**src/rtl/pc_fetch_ctrl.sv**
```systemverilog
// PC register and instruction-fetch controller: imem request/ack on one side, decode valid/ready on the other.
// Optional FETCH_PERF_EN builds the fetch and redirect counters; without it both counter ports read 0.
module pc_fetch_ctrl #(
  parameter int              PC_W     = 32,
  parameter logic [PC_W-1:0] RESET_PC = '0
) (
  input  logic            clk_i,
  input  logic            rst_i,
  output logic            imem_req_o,
  output logic [PC_W-1:0] imem_addr_o,
  input  logic            imem_ack_i,
  input  logic [31:0]     imem_data_i,
  output logic            instr_valid_o,
  output logic [31:0]     instr_o,
  output logic [PC_W-1:0] instr_pc_o,
  input  logic            instr_ready_i,
  input  logic            branch_i,
  input  logic [PC_W-1:0] branch_pc_i,
  input  logic [PC_W-1:0] branch_off_i,
  input  logic            jump_i,
  input  logic [PC_W-1:0] jump_tgt_i,
  output logic [31:0]     fetch_cnt_o,
  output logic [31:0]     redirect_cnt_o
);

  // state  | meaning
  // S_IDLE | after reset, no request; loads the first fetch address
  // S_REQ  | request outstanding, waiting for imem_ack_i (may be draining)
  // S_HOLD | instruction buffered, offered to decode
  typedef enum logic [1:0] {S_IDLE, S_REQ, S_HOLD} state_t;

  state_t          state_q, state_d;
  logic [PC_W-1:0] pc_q, pc_d;
  logic [PC_W-1:0] fetch_addr_q, fetch_addr_d;
  logic [PC_W-1:0] instr_pc_q, instr_pc_d;
  logic [31:0]     instr_q, instr_d;
  logic            drain_q, drain_d;
  logic            redirect;
  logic [PC_W-1:0] branch_tgt, redirect_tgt;

  assign branch_tgt   = branch_pc_i + PC_W'(4) + branch_off_i;
  assign redirect     = branch_i | jump_i;
  assign redirect_tgt = branch_i ? branch_tgt : jump_tgt_i;

  always_ff @(posedge clk_i) begin
    if (rst_i) begin
      state_q      <= S_IDLE;
      pc_q         <= RESET_PC;
      fetch_addr_q <= RESET_PC;
      instr_pc_q   <= '0;
      instr_q      <= '0;
      drain_q      <= 1'b0;
    end else begin
      state_q      <= state_d;
      pc_q         <= pc_d;
      fetch_addr_q <= fetch_addr_d;
      instr_pc_q   <= instr_pc_d;
      instr_q      <= instr_d;
      drain_q      <= drain_d;
    end
  end

  always_comb begin
    state_d      = state_q;
    pc_d         = pc_q;
    fetch_addr_d = fetch_addr_q;
    instr_pc_d   = instr_pc_q;
    instr_d      = instr_q;
    drain_d      = drain_q;
    if (redirect) pc_d = redirect_tgt;
    case (state_q)
      S_IDLE: begin
        state_d      = S_REQ;
        fetch_addr_d = redirect ? redirect_tgt : pc_q;
      end
      S_REQ: begin
        if (imem_ack_i) begin
          if (redirect) begin
            fetch_addr_d = redirect_tgt;
            drain_d      = 1'b0;
          end else if (drain_q) begin
            drain_d      = 1'b0;
            fetch_addr_d = pc_q;
          end else begin
            instr_d    = imem_data_i;
            instr_pc_d = fetch_addr_q;
            pc_d       = fetch_addr_q + PC_W'(4);
            state_d    = S_HOLD;
          end
        end else if (redirect) begin
          // address must stay stable; the returning data is thrown away
          drain_d = 1'b1;
        end
      end
      S_HOLD: begin
        if (redirect) begin
          fetch_addr_d = redirect_tgt;
          state_d      = S_REQ;
        end else if (instr_ready_i) begin
          fetch_addr_d = pc_q;
          state_d      = S_REQ;
        end
      end
      default: state_d = S_IDLE;
    endcase
  end

  assign imem_req_o    = (state_q == S_REQ);
  assign imem_addr_o   = fetch_addr_q;
  assign instr_valid_o = (state_q == S_HOLD);
  assign instr_o       = instr_q;
  assign instr_pc_o    = instr_pc_q;

`ifdef FETCH_PERF_EN
  logic [31:0] fetch_cnt_q, redirect_cnt_q;
  logic        fetch_done;

  assign fetch_done = (state_q == S_HOLD) & instr_ready_i;

  always_ff @(posedge clk_i) begin
    if (rst_i) begin
      fetch_cnt_q    <= '0;
      redirect_cnt_q <= '0;
    end else begin
      if (fetch_done) fetch_cnt_q    <= fetch_cnt_q + 32'd1;
      if (redirect)   redirect_cnt_q <= redirect_cnt_q + 32'd1;
    end
  end

  assign fetch_cnt_o    = fetch_cnt_q;
  assign redirect_cnt_o = redirect_cnt_q;
`else
  assign fetch_cnt_o    = '0;
  assign redirect_cnt_o = '0;
`endif

endmodule

```
**config.mk**
```make
export PLATFORM = asap7
export DESIGN_NAME = pc_fetch_ctrl
export DESIGN_NICKNAME = d
export VERILOG_FILES = /design/src/rtl/pc_fetch_ctrl.sv
export SDC_FILE = /design/constraint.sdc
export NUM_CORES = 1
export LEC_CHECK = 0
export ABC_AREA = 1
export BUFFER_PORTS_ARGS = -buffer_cell BUFx4_ASAP7_75t_R
export CAP_MARGIN = 20
export CORE_MARGIN = 1
export CORE_UTILIZATION = 35
export CORNER = WC
export CTS_CLUSTER_DIAMETER = 20
export CTS_CLUSTER_SIZE = 40
export DETAILED_ROUTE_END_ITERATION = 12
export GPL_ROUTABILITY_DRIVEN = 0
export SYNTH_ARGS = -nofsm -noshare
export SYNTH_HDL_FRONTEND = slang
export SYNTH_SLANG_ARGS = --single-unit
```
**constraint.sdc**
```tcl
# times in ps, capacitances in fF
create_clock -name clk_i -period 1250 [get_ports clk_i]
set_input_delay 250 -clock clk_i [delete_from_list [all_inputs] [get_ports clk_i]]
set_output_delay 250 -clock clk_i [all_outputs]
set_load 1 [all_outputs]
```
Word level (Yosys, flattened, before mapping)
Index checks and enable logic that the tools add are counted.
- bits in registers: 131
- input bits: 134
- output and inout bits: 162
- word-level logic and storage cells: 46
- add/sub/neg operators: 3
- equal/unequal tests: 7
- mux-type cells: 20
- bitwise logic cells: 3
- reductions and logical operators: 7
- operators with widths (cell ; count):
    $mux 32 ; 11
    $pmux 32 s3 ; 1
    $add 32x3->32 const B ; 2
    $add 32x32->32 ; 1
    $reduce_and 4->1 ; 3
    $mux 2 ; 5
    $ne 3x1->1 const B ; 2
    $pmux 2 s3 ; 1
    $ne 2x2->1 const B ; 2
    $reduce_bool 3->1 ; 1
    $eq 2x1->1 const B ; 1
    $eq 2x2->1 const B ; 1
    $logic_not 2->1 ; 1
    $mux 1 ; 2
    $ne 2x1->1 const B ; 1
    $not 1->1 ; 2
    $reduce_and 2->1 ; 1
    $reduce_bool 2->1 ; 1
    $or 1x1->1 ; 1

Depth between registers and ports, before layout
Gate-level depths: netlist of run 1.
- depth after elaboration: 8
- depth in mapped cells: 17

Worst setup path after synthesis of run 1
OpenSTA, ideal clock, no wires.
- kind: input port to flip-flop
- from: input branch_pc_i[1]
- to: register pc_q[15]
- data arrival time: 709.2 ps
- data required time: 1221.7 ps
- setup slack: 512.5 ps
- stages: 16
- buffers on the path: 0
- cell sequence: NAND2x1 > INVx1 > NOR2x1 > AND2x2 > FAx1 > AOI21x1 > AOI21x1 > OAI21x1 > NAND2x1 > NAND2x1 > NAND2x1 > NAND2x1 > AOI21x1 > NOR2x1 > NOR2x1 > OA21x2
- word-level cells in the longest chain between the ends: 8
- RTL lines (element ; line ; source):
    start, declared ; 18 ; input logic [PC_W-1:0] branch_pc_i,
    $add 32x3->32 * ; 41 ; assign branch_tgt = branch_pc_i + PC_W'(4) + branch_off_i;
    $add 32x32->32 * ; 41 ;
    $mux 32 * ; 43 ; assign redirect_tgt = branch_i ? branch_tgt : jump_tgt_i;
    $mux 32 * ; 70 ; if (redirect) pc_d = redirect_tgt;
    $mux 32 ; 81 ; end else if (drain_q) begin
    $mux 32 ; 78 ; if (redirect) begin
    $mux 32 ; 77 ; if (imem_ack_i) begin
    $mux 32 * ; 71 ; case (state_q)
    end signal, assigned ; 55 ; pc_q <= pc_d;
    end, declared ; 33 ; logic [PC_W-1:0] pc_q, pc_d;
Every way passes the cells marked *; elsewhere a longest branch is shown, timed or not.
A chain may end at the register's enable or synchronous reset.

Final worst setup path of run 1
- from: input jump_i
- to: register instr_q[11] (netlist: instr_o[11])
- word-level cells in the longest chain between the ends: 3
- RTL lines (element ; line ; source):
    start, declared ; 20 ; input logic jump_i,
    $or 1x1->1 ; 42 ; assign redirect = branch_i | jump_i;
    $not 1->1 (no source line) ; - ;
    $reduce_and 4->1 (no source line) ; - ;
    end signal, assigned ; 58 ; instr_q <= instr_d;
    end, declared ; 36 ; logic [31:0] instr_q, instr_d;
No other way between the ends.

==> results.md, run 1 <==
* H-tree levels at 4
* R2R Setup Slk at 529 ps
* Clock root buffer: BUFx4
* DRC at 0
* Initial core utilization at between 30% and 40%
* N_diodes at 0
* Max Cap Violations at 0
* Total wire length at around 3800 µm
* Die X at between 20 and 25 µm
* Critical path capture point type: register
* Reg2Reg Depth at 6
* DR iter-0 viols at 98
* LEAKAGE at roughly 2400 nW
* Final setup fails at 0
* Setup Buffers After CTS at 0
* DIE AREA at 537 µm²
* Core area at 445 µm²
* Worst Skew at 8.95 ps
* Ranking of synthesized cells by area: DFFHQNx1, OA21x2, AOI21x1
* Maximum fanout along the worst path at 73
* FMAX at around 1.2 GHz
* Critical path arrival at 941 ps
* Critical Path Max Stage Delay at 129 ps
* # hold bufs at CTS at 0
* Final TNS setup at 0 ps
* Grt ovf at 0
* Total power at 0.000353 W
* CTS Buf Count at 17
* RSZ-0062 raised after global routing: false
* Synth-to-layout area growth at 18.4%
* Outcome: finished clean
* CP Launch Point: jump_i
* Cell variety after synth at 38
* Seq/Total Area, Yosys at 24.3%
* Peak VDD IR at 0.00116 V
* Worst slew pin tran at 254 ps
* WP data required at 1343 ps
* Main combinational cell family by area after synthesis: compound AO/OA/AOI/OAI gates
* Minimum clock period at 848 ps
* Share of cells above drive strength 1 at 40.1%
* Post-synthesis compound-gate area fraction at 34.9%
* Vias in the first global route at 10.8k
* GRT Overall Usage at 8.33%
* Vert. Die Dim at 23.2 µm
* Crit path kind: input port to register
* Mapped Area at around 160 µm²
* First-pass GRT wire length at 5730 µm
* Setup crit end: instr_o[11]
* Antenna Nets Post-Route at 0
* Row count at 78
* Adder-Cell Fraction of Synth Area at 0.465%
* Synth Register Bits at 131
* Final core occ at 41.8%
* Top-Level Pins at roughly 300
* Drt first pass iters at 4
* Reg2reg end: instr_o[11]
* Worst setup SP type: input port
* Worst path most repeated cell: BUFx2
* PwrDens at 1900 mW/mm²
* Slew Viols, Final at 0
* Min-Delay Path Class: register to register
* Syn_area_per_cell at 0.112 µm²
* Fin nets at 1733
* Area leader, netlist: DFFHQNx1
* TritonCTS clock tree: built
* Via Count at 11.6k
* Fin area at approximately 190 µm²
* Top-area cell type share of the netlist area at about 24%
* Post-CTS sizing at 0
* Largest net degree at the start of global routing at 74
* Worst r2r src: state_q[0]
* Via count normalized by instance count at 6.59
* Post-DP Area at 179 µm²
* Slew margin rel. at approximately a fifth
* CP max stage cell: INVx3
* Post-synthesis xor/xnor area fraction at 8.89%
* Num Clock Sinks at 131
* Synth Instances at 1400
* Hold Vio Cnt, Final at 0
* Yosys warns at 1
* CTS max path bufs at 2
* Post-synthesis simple-gate area fraction at 19.0%
* Final HPWL DP at 3120 µm
* Period utilization at 67.8%
* Critical path, cell by cell: BUFx4, NOR2x1, BUFx2, AND2x2, AND2x4, INVx3, BUFx2, OA21x2
* Register clock-pin slew on the reported worst setup and hold paths at 24 ps
* Port bufs at about 230
* Worst skew pair latency at 125 ps
* WL per Instance at 2.14 µm
-- worst max-delay path, delay by kind of cell --
family	cells	cell delay (ps)
compound gates	1	56
buf+inv	4	388
simple gates	3	213
-- layout make-up --
cell class	count	area [µm²]
repair buffers	239	24.2
multi-input cells	925	99.2
flip-flops and latches	131	38.2
tie cells	64	2.80
fillers	2291	259
inverters	220	9.94
clock buffers	21	4.65
clock inverters	11	2.27
well taps	156	4.55
-- cells in the mapped netlist --
| master | n |
|---|---|
| AND2x2 | 59 |
| AND2x4 | 1 |
| AND3x1 | 25 |
| AND3x2 | 1 |
| AND4x1 | 2 |
| AO21x1 | 62 |
| AO32x1 | 4 |
| AOI21x1 | 161 |
| BUFx12f | 1 |
| BUFx2 | 113 |
| BUFx3 | 2 |
| BUFx4f | 2 |
| BUFx5 | 2 |
| BUFx6f | 3 |
| DFFHQNx1 | 131 |
| FAx1 | 1 |
| INVx1 | 210 |
| INVx2 | 8 |
| INVx3 | 1 |
| INVx8 | 1 |
| MAJx2 | 4 |
| NAND2x1 | 98 |
| NAND2x2 | 5 |
| NAND3x1 | 5 |
| NOR2x1 | 102 |
| NOR2x2 | 6 |
| NOR3x1 | 3 |
| OA211x2 | 1 |
| OA21x2 | 190 |
| OAI21x1 | 88 |
| OAI22x1 | 2 |
| OR2x2 | 6 |
| OR3x1 | 9 |
| OR4x1 | 2 |
| OR4x2 | 1 |
| TIELOx1 | 1 |
| XNOR2x2 | 13 |
| XOR2x2 | 74 |
-- stage by stage --
step,hold slack (ps),setup slack [ps],std cells
2_1_floorplan,95.0,512,1463
3_3_place_gp,98.2,277,1735
3_5_place_dp,98.6,270,1735
4_1_cts,99.3,398,1767
5_1_grt,103,376,1767
6_report,99.1,402,1767
-- state kept, by name, indices dropped and copies added, names as in the netlist --
register     cells
state_q          2
drain_q          1
instr_o         32
imem_addr_o     32
instr_pc_o      32
pc_q            32
-- cells in the final DEF (no fill, tap or decap), drive strengths merged, types with 62 or more instances in the layout --
cell	instances
AOI21	161
TIELO	64
DFFHQN	131
OAI21	88
AO21	62
NAND2	103
OA21	190
XOR2	74
NOR2	108
BUF	260
INV	226
-- layer usage --
layer  global-route usage, %  wire length, µm  part of all wire, %  up-vias
M1                         -                -                    -     4773
M2                      20.5             1600                   42     6124
M3                      15.4             1670                   44      589
M4                      2.47              351                  9.3      149
M5                      2.42              166                  4.4        2
M6                         0                0                    0        0
M7                         0                0                    0        -
-- cell families after synthesis --
group | after synthesis
simple gates | 325
buf+inv | 343
other cells | 1
compound gates | 508
flops | 131
fa+ha+maj | 5
xor+xnor | 87
-- worst min path at each step --
| stage | startpoint | slack [ps] | depth (start not counted) | endpoint |
|---|---|---|---|---|
| floorplan | imem_addr_o[0] | 95 | 2 | imem_addr_o[0] |
| global placement | imem_addr_o[25] | 98 | 2 | imem_addr_o[25] |
| detailed placement | imem_addr_o[30] | 99 | 2 | imem_addr_o[30] |
| CTS | pc_q[4] | 99 | 2 | imem_addr_o[4] |
| global route | pc_q[4] | 103 | 2 | imem_addr_o[4] |
| finish | imem_addr_o[30] | 99 | 2 | imem_addr_o[30] |
-- power by group --
group          internal, W  total, W  switching, W  leakage, nW
registers         0.000109  0.000114    0.00000461          356
clock network    0.0000669  0.000114     0.0000465          119
logic            0.0000577  0.000126     0.0000659         1930
total             0.000234  0.000353      0.000117         2400
(Power assumes the default switching activity.)
==> run 2, diff against run 1 <==
Clock period 1250 ps to 760 ps, I/O delays scaled along.
==> run 2 against run 1 <==
  * Clock skew fell by 1.2 ps
  * Via count is 1.1% higher
  * Setup slack got worse by 240 ps
  * Cell count increased by 0.45%
  * Critical endpoint is now pc_q[27]
  * Die area stayed put
==> results.md, run 2 (same netlist as run 1, synthesis figures left out) <==
* Outcome: finished clean
* Row count at 78 (unchanged)
* PwrDens at 3100 mW/mm² (+63%)
* Via Count at 11.8k (+1.1%)
* R2R Setup Slk at 157 ps (-372 ps)
* Most frequent cells in the layout: BUFx4, INVx1, OA21x2
* Peak VDD IR at 0.00203 V (+75%)
* Worst Skew at 7.78 ps (-1.16 ps)
* Slew Viols, Final at 0 (unchanged)
* WL per Instance at 2.14 µm (-0.24%)
* WP data required at 861 ps (-483 ps)
* Final setup fails at 0 (unchanged)
* Commonest non-fill, non-tap cell in the layout: BUFx4
* RSZ-0062 raised after global routing: false
* Synth-to-layout area growth at 18.2%
* Worst skew pair latency at 127 ps (+3 ps)
* Reg2Reg Depth at 14 (+8)
* Post-CTS sizing at 0 (unchanged)
* DR iter-0 viols at 125 (+28%)
* Setup Buffers After CTS at 0 (unchanged)
* Fillers at 2264 (-1.2%)
* Vert. Die Dim at 23.2 µm (unchanged)
* Critical path capture point type: register
* Largest net degree at the start of global routing at 60 (-19%)
* Crit path kind: register to register
* Sw Ratio at 32.2% (-0.94 points)
* DIE AREA at 537 µm² (unchanged)
* Reg power frac at 32.5% (+0.2 points)
* Max Cap Violations at 0 (unchanged)
* N_diodes at 0 (unchanged)
* Int Pwr at 0.000388 W (+66%)
* Share of cells above drive strength 1 at 40.4% (+0.30 points)
* DRC at 0 (unchanged)
* First-pass GRT wire length at 5790 µm (+1.1%)
* Via count normalized by instance count at 6.63 (+0.64%)
* Register clock-pin slew on the reported worst setup and hold paths at 24 ps (about the same)
* Port bufs at 231 (unchanged)
* TritonCTS clock tree: built
* Min-Delay Path Class: input port to register
* Total wire length at 3800 µm (+0.21%)
* Final TNS setup at 0 ps (unchanged)
* # hold bufs at CTS at 0 (unchanged)
* CTS max path bufs at 2 (unchanged)
* Antenna Nets Post-Route at 0 (unchanged)
* Num Clock Sinks at 131 (unchanged)
* Fin nets at 1742 (+0.52%)
* Top-Level Pins at 296 (unchanged)
* Drt first pass iters at 4 (unchanged)
* Minimum clock period at 603 ps
* GRT Overall Usage at 8.50% (+0.17 points)
* Worst slew pin tran at 255 ps (+1.26 ps)
* Hold Slack at 73.6 ps (-25.5 ps)
* Maximum fanout along the worst path at 10 (-86%)
* LEAKAGE at 2420 nW (+0.69%)
* FMAX at 1.66 GHz
* Core area at 445 µm² (unchanged)
* WHS Path Cells at 2 (unchanged)
* H-tree levels at 4 (unchanged)
* Vias in the first global route at 10.9k (+0.97%)
* Die X at 23.2 µm (unchanged)
* Clock root buffer: BUFx4
* CTS Buf Count at 17 (unchanged)
* Hold Vio Cnt, Final at 0 (unchanged)
* Period utilization at 79.3%
* NetSw at 0.000186 W (+59%)
* Gate power share at 35.7% (about the same)
* Slew margin rel. at 20.3% (-0.39 points)
* Grt ovf at 0 (unchanged)
* Critical path arrival at 703 ps (-238 ps)
* Worst setup SP type: register
* Final HPWL DP at 3130 µm (+0.30%)
* Clock power share at 31.8% (-0.4 points)
* Initial core utilization at 35.3% (unchanged)
run 2: cell count changes in the layout (fill, tap and decap cells not counted):
cell,previous run,this run
BUFx10,18,16
BUFx2,8,11
BUFx24,2,3
BUFx3,0,1
BUFx4f,0,3
BUFx5,0,4
BUFx6f,0,1
CKINVDCx5p33,2,0
CKINVDCx6p67,3,0
INVx3,5,8
INVx5,2,1
run 2: metrics by stage:
step           cells  cell area, µm²  util (%)  setup slack, ps  total power (W)
6_report        1775             186      41.7              157         0.000576
5_1_grt         1775             186      41.7              135         0.000597
4_1_cts         1775             186      41.7              161         0.000580
3_5_place_dp    1744             180      40.4             33.7         0.000399
3_3_place_gp    1744             180      40.4             43.3         0.000398
2_1_floorplan   1463             160         -              120         0.000355
run 2: final cells by class:
cell class	count	area, µm²	area share [%]
clock buffers	23	5.03	2.71
clock inverters	8	0.700	0.377
inverters	220	9.94	5.36
multi-input cells	925	99.2	53.5
flip-flops and latches	131	38.2	20.6
well taps	156	4.55	2.45
tie cells	64	2.80	1.51
repair buffers	248	25.1	13.5
run 2: worst paths after layout:
kind / from / to
setup reg to reg: imem_addr_o[2] / pc_q[27]
setup / recovery: imem_addr_o[2] / pc_q[27]
hold reg to reg: pc_q[0] / imem_addr_o[0]
hold / removal: imem_data_i[10] / instr_o[10]
run 2: layer usage:
| layer | vias up | global-route usage, % | routed length [µm] |
|---|---|---|---|
| M7 | - | 0 | 0 |
| M6 | 0 | 0 | 0 |
| M5 | 2 | 2.63 | 145 |
| M4 | 148 | 2.90 | 372 |
| M3 | 582 | 15.6 | 1660 |
| M2 | 6243 | 20.5 | 1620 |
| M1 | 4790 | - | - |
run 2: power groups by stage:
stage          Clock, W  Combinational, W  Sequential, W
6_report       0.000183          0.000206       0.000187
5_1_grt        0.000192          0.000217       0.000188
4_1_cts        0.000186          0.000207       0.000187
3_5_place_dp          0          0.000207       0.000192
3_3_place_gp          0          0.000206       0.000192
2_1_floorplan         0          0.000164       0.000191
run 2: critical path, stage by stage, from the launching register on:
cell and delay [ps]:
DFFHQNx1 108, NOR2x2 38, NAND2x2 31, NOR2x2 27, INVx3 21, NOR2x2 22, AND3x2 38, NAND2x2 42
NOR2x2 52, NAND2x2 46, NOR2x2 32, NAND2x2 24, AND3x1 47, AOI21x1 20, AOI21x1 21
==> run 3, diff against run 2 <==
Clock period 760 ps to 570 ps, I/O delays scaled along.
==> run 3 against run 2 <==
  * Via count rose by 5.6%
  * Routed wire length grew 2.3%
  * Non-clock buffer count up 169
  * Largest cell class unchanged
  * Largest power group unchanged
==> results.md, run 3 (same netlist as run 1, synthesis figures left out) <==
* Reg2Reg Depth at 14 (unchanged)
* Largest net degree at the start of global routing at 50 (-17%)
* Footprint of the multi-input gates at 99.3 µm² (about the same)
* FMAX at 1.81 GHz (+9.0%)
* CP top delay family: simple AND/OR/NAND/NOR gates
* Period utilization at 97.0% (+18 points)
* Final HPWL DP at 3240 µm (+3.7%)
* Fillers at 2371 (+4.7%)
* LEAKAGE at 2650 nW (+9.6%)
* GRT Overall Usage at 8.84% (+0.34 points)
* H-tree levels at 4 (unchanged)
* Synth-to-layout area growth at 26.7%
* Levels on crit path at 14 (unchanged)
* DR WL M3 at 1760 µm (+6.3%)
* Final setup fails at 0 (unchanged)
* Top-Level Pins at 296 (unchanged)
* RSZ-0062 raised after global routing: false
* Critical path, cell by cell: INVx8, NAND2x2, NOR2x2, INVx3, NOR2x2, AND3x2, NAND2x2, NOR2x2, NAND2x2, NOR2x2, NAND2x2, AND3x1, AOI21x1, AOI21x1
* Antenna Nets Post-Route at 0 (unchanged)
* Worst Skew at 7.67 ps (-0.108 ps)
* First-pass GRT wire length at 6060 µm (+4.7%)
* Critical path capture point type: register
* Grt ovf at 0 (unchanged)
* Max Cap Violations at 0 (unchanged)
* M2 WL at 1620 µm (about the same)
* Slew margin rel. at 25.7% (+5.4 points)
* Total power at 0.000797 W (+38%)
* Setup WS post-layout at 17.3 ps (-140 ps)
* Vias in the first global route at 11.8k (+7.8%)
* CP max stage cell: DFFHQNx1
* CP Buf/Inv Count at 2 (+1)
* Via count normalized by instance count at 6.39 (-3.6%)
* Hold Vio Cnt, Final at 0 (unchanged)
* Critical path arrival at 651 ps (-52 ps)
* Slew Viols, Final at 0 (unchanged)
* Minimum clock period at 553 ps (-49.9 ps)
* Drt first pass iters at 4 (unchanged)
* Row count at 78 (unchanged)
* DR iter-0 viols at 167 (+34%)
* M4 WL at 359 µm (-3.5%)
* DRC at 0 (unchanged)
* WL per Instance at 2.00 µm (-6.6%)
* Crit path kind: register to register
* Maximum fanout along the worst path at 6 (-4)
* Final std cells w/o fill at 1945 (+9.6%)
* Core area at 445 µm² (unchanged)
* Min-Delay Path Class: input port to register
* TritonCTS clock tree: built
* Fin nets at 1911 (+9.7%)
* N_diodes at 0 (unchanged)
* Vert. Die Dim at 23.2 µm (unchanged)
* Share of cells above drive strength 1 at 46.2% (+5.8 points)
* Die X at 23.2 µm (unchanged)
* Placed cells at 1912 (+9.6%)
* Most frequent cells in the layout: BUFx4, INVx1, OA21x2
* Commonest non-fill, non-tap cell in the layout: BUFx4
* Worst skew pair latency at 126 ps (about the same)
* Register area at 38.2 µm² (unchanged)
* Initial core utilization at 35.3% (unchanged)
* PwrDens at 4010 mW/mm² (+29%)
* Worst setup SP type: register
* Outcome: finished clean
* Clock root buffer: BUFx4
* Worst slack at placement at -76.3 ps (-110 ps)
* Num Clock Sinks at 131 (unchanged)
* WHS Path Cells at 2 (unchanged)
* Peak VDD IR at 0.00189 V (-6.8%)
* Via Count at 12.4k (+5.6%)
* Critical Path Max Stage Delay at 110 ps (+2 ps)
* Worst slew pin tran at 238 ps (-17.2 ps)
* Port bufs at 231 (unchanged)
* DIE AREA at 537 µm² (unchanged)
* CTS max path bufs at 2 (unchanged)
* WP data required at 668 ps (-193 ps)
* CTS Buf Count at 17 (unchanged)
* Total wire length at 3880 µm (+2.3%)
* # hold bufs at CTS at 0 (unchanged)
* Register clock-pin slew on the reported worst setup and hold paths at 24 ps (about the same)
==> run 3: area by class of cell <==
| type | count | share of cell area, % |
|---|---|---|
| repair buffers | 417 | 19.3 |
| inverters | 220 | 5.01 |
| clock inverters | 9 | 0.374 |
| tie cells | 64 | 1.41 |
| clock buffers | 23 | 2.49 |
| flip-flops and latches | 131 | 19.2 |
| multi-input cells | 925 | 50.0 |
| well taps | 156 | 2.29 |
==> run 3: worst reg2reg max path: cells and delay by family (launching register included) <==
kind	cells	stage delay, ps
flops	1	110
simple gates	10	327
compound gates	2	45
buf+inv	2	43
==> run 3: timing repair <==
item                       CTS  global route
setup buffers                0             1
setup endpoints to repair    0             1
resized for setup            0             0
==> run 3: routing by layer <==
layer / track usage (%) / up-vias / share of wire [%]
M6: 0 / 0 / 0
M7: 0 / - / 0
M1: - / 5129 / -
M5: 2.40 / 0 / 3.6
M3: 16.9 / 603 / 45
M4: 2.69 / 154 / 9.2
M2: 21.2 / 6543 / 42
==> run 3: where the power goes <==
| part | total, W | internal (W) | switching (W) | leakage [nW] |
|---|---|---|---|---|
| Combinational | 0.000306 | 0.000152 | 0.000152 | 2180 |
| Sequential | 0.000249 | 0.000239 | 0.00000970 | 356 |
| Clock | 0.000242 | 0.000149 | 0.0000927 | 115 |
| Total | 0.000797 | 0.000540 | 0.000255 | 2650 |
==> run 3: path summary, 6_finish.rpt <==
check | to | startpoint | slack, ps
min reg2reg | imem_addr_o[0] | pc_q[0] | 96
max reg2reg | pc_q[27] | imem_addr_o[4] | 17
min | instr_o[25] | imem_data_i[25] | 35
max | pc_q[27] | imem_addr_o[4] | 17
==> run 3: per-stage QoR <==
| step | setup TNS, ps | util (%) | hold WS [ps] | cell area, µm² |
|---|---|---|---|---|
| global placement | -1869 | 43.4 | 98.2 | 193 |
| detailed placement | -2096 | 43.4 | 97.6 | 193 |
| CTS | 0 | 44.7 | 29.2 | 199 |
| global route | 0 | 44.7 | 23.1 | 199 |
| finish | 0 | 44.7 | 35.1 | 199 |
| floorplan | -40.3 | - | 95.0 | 160 |
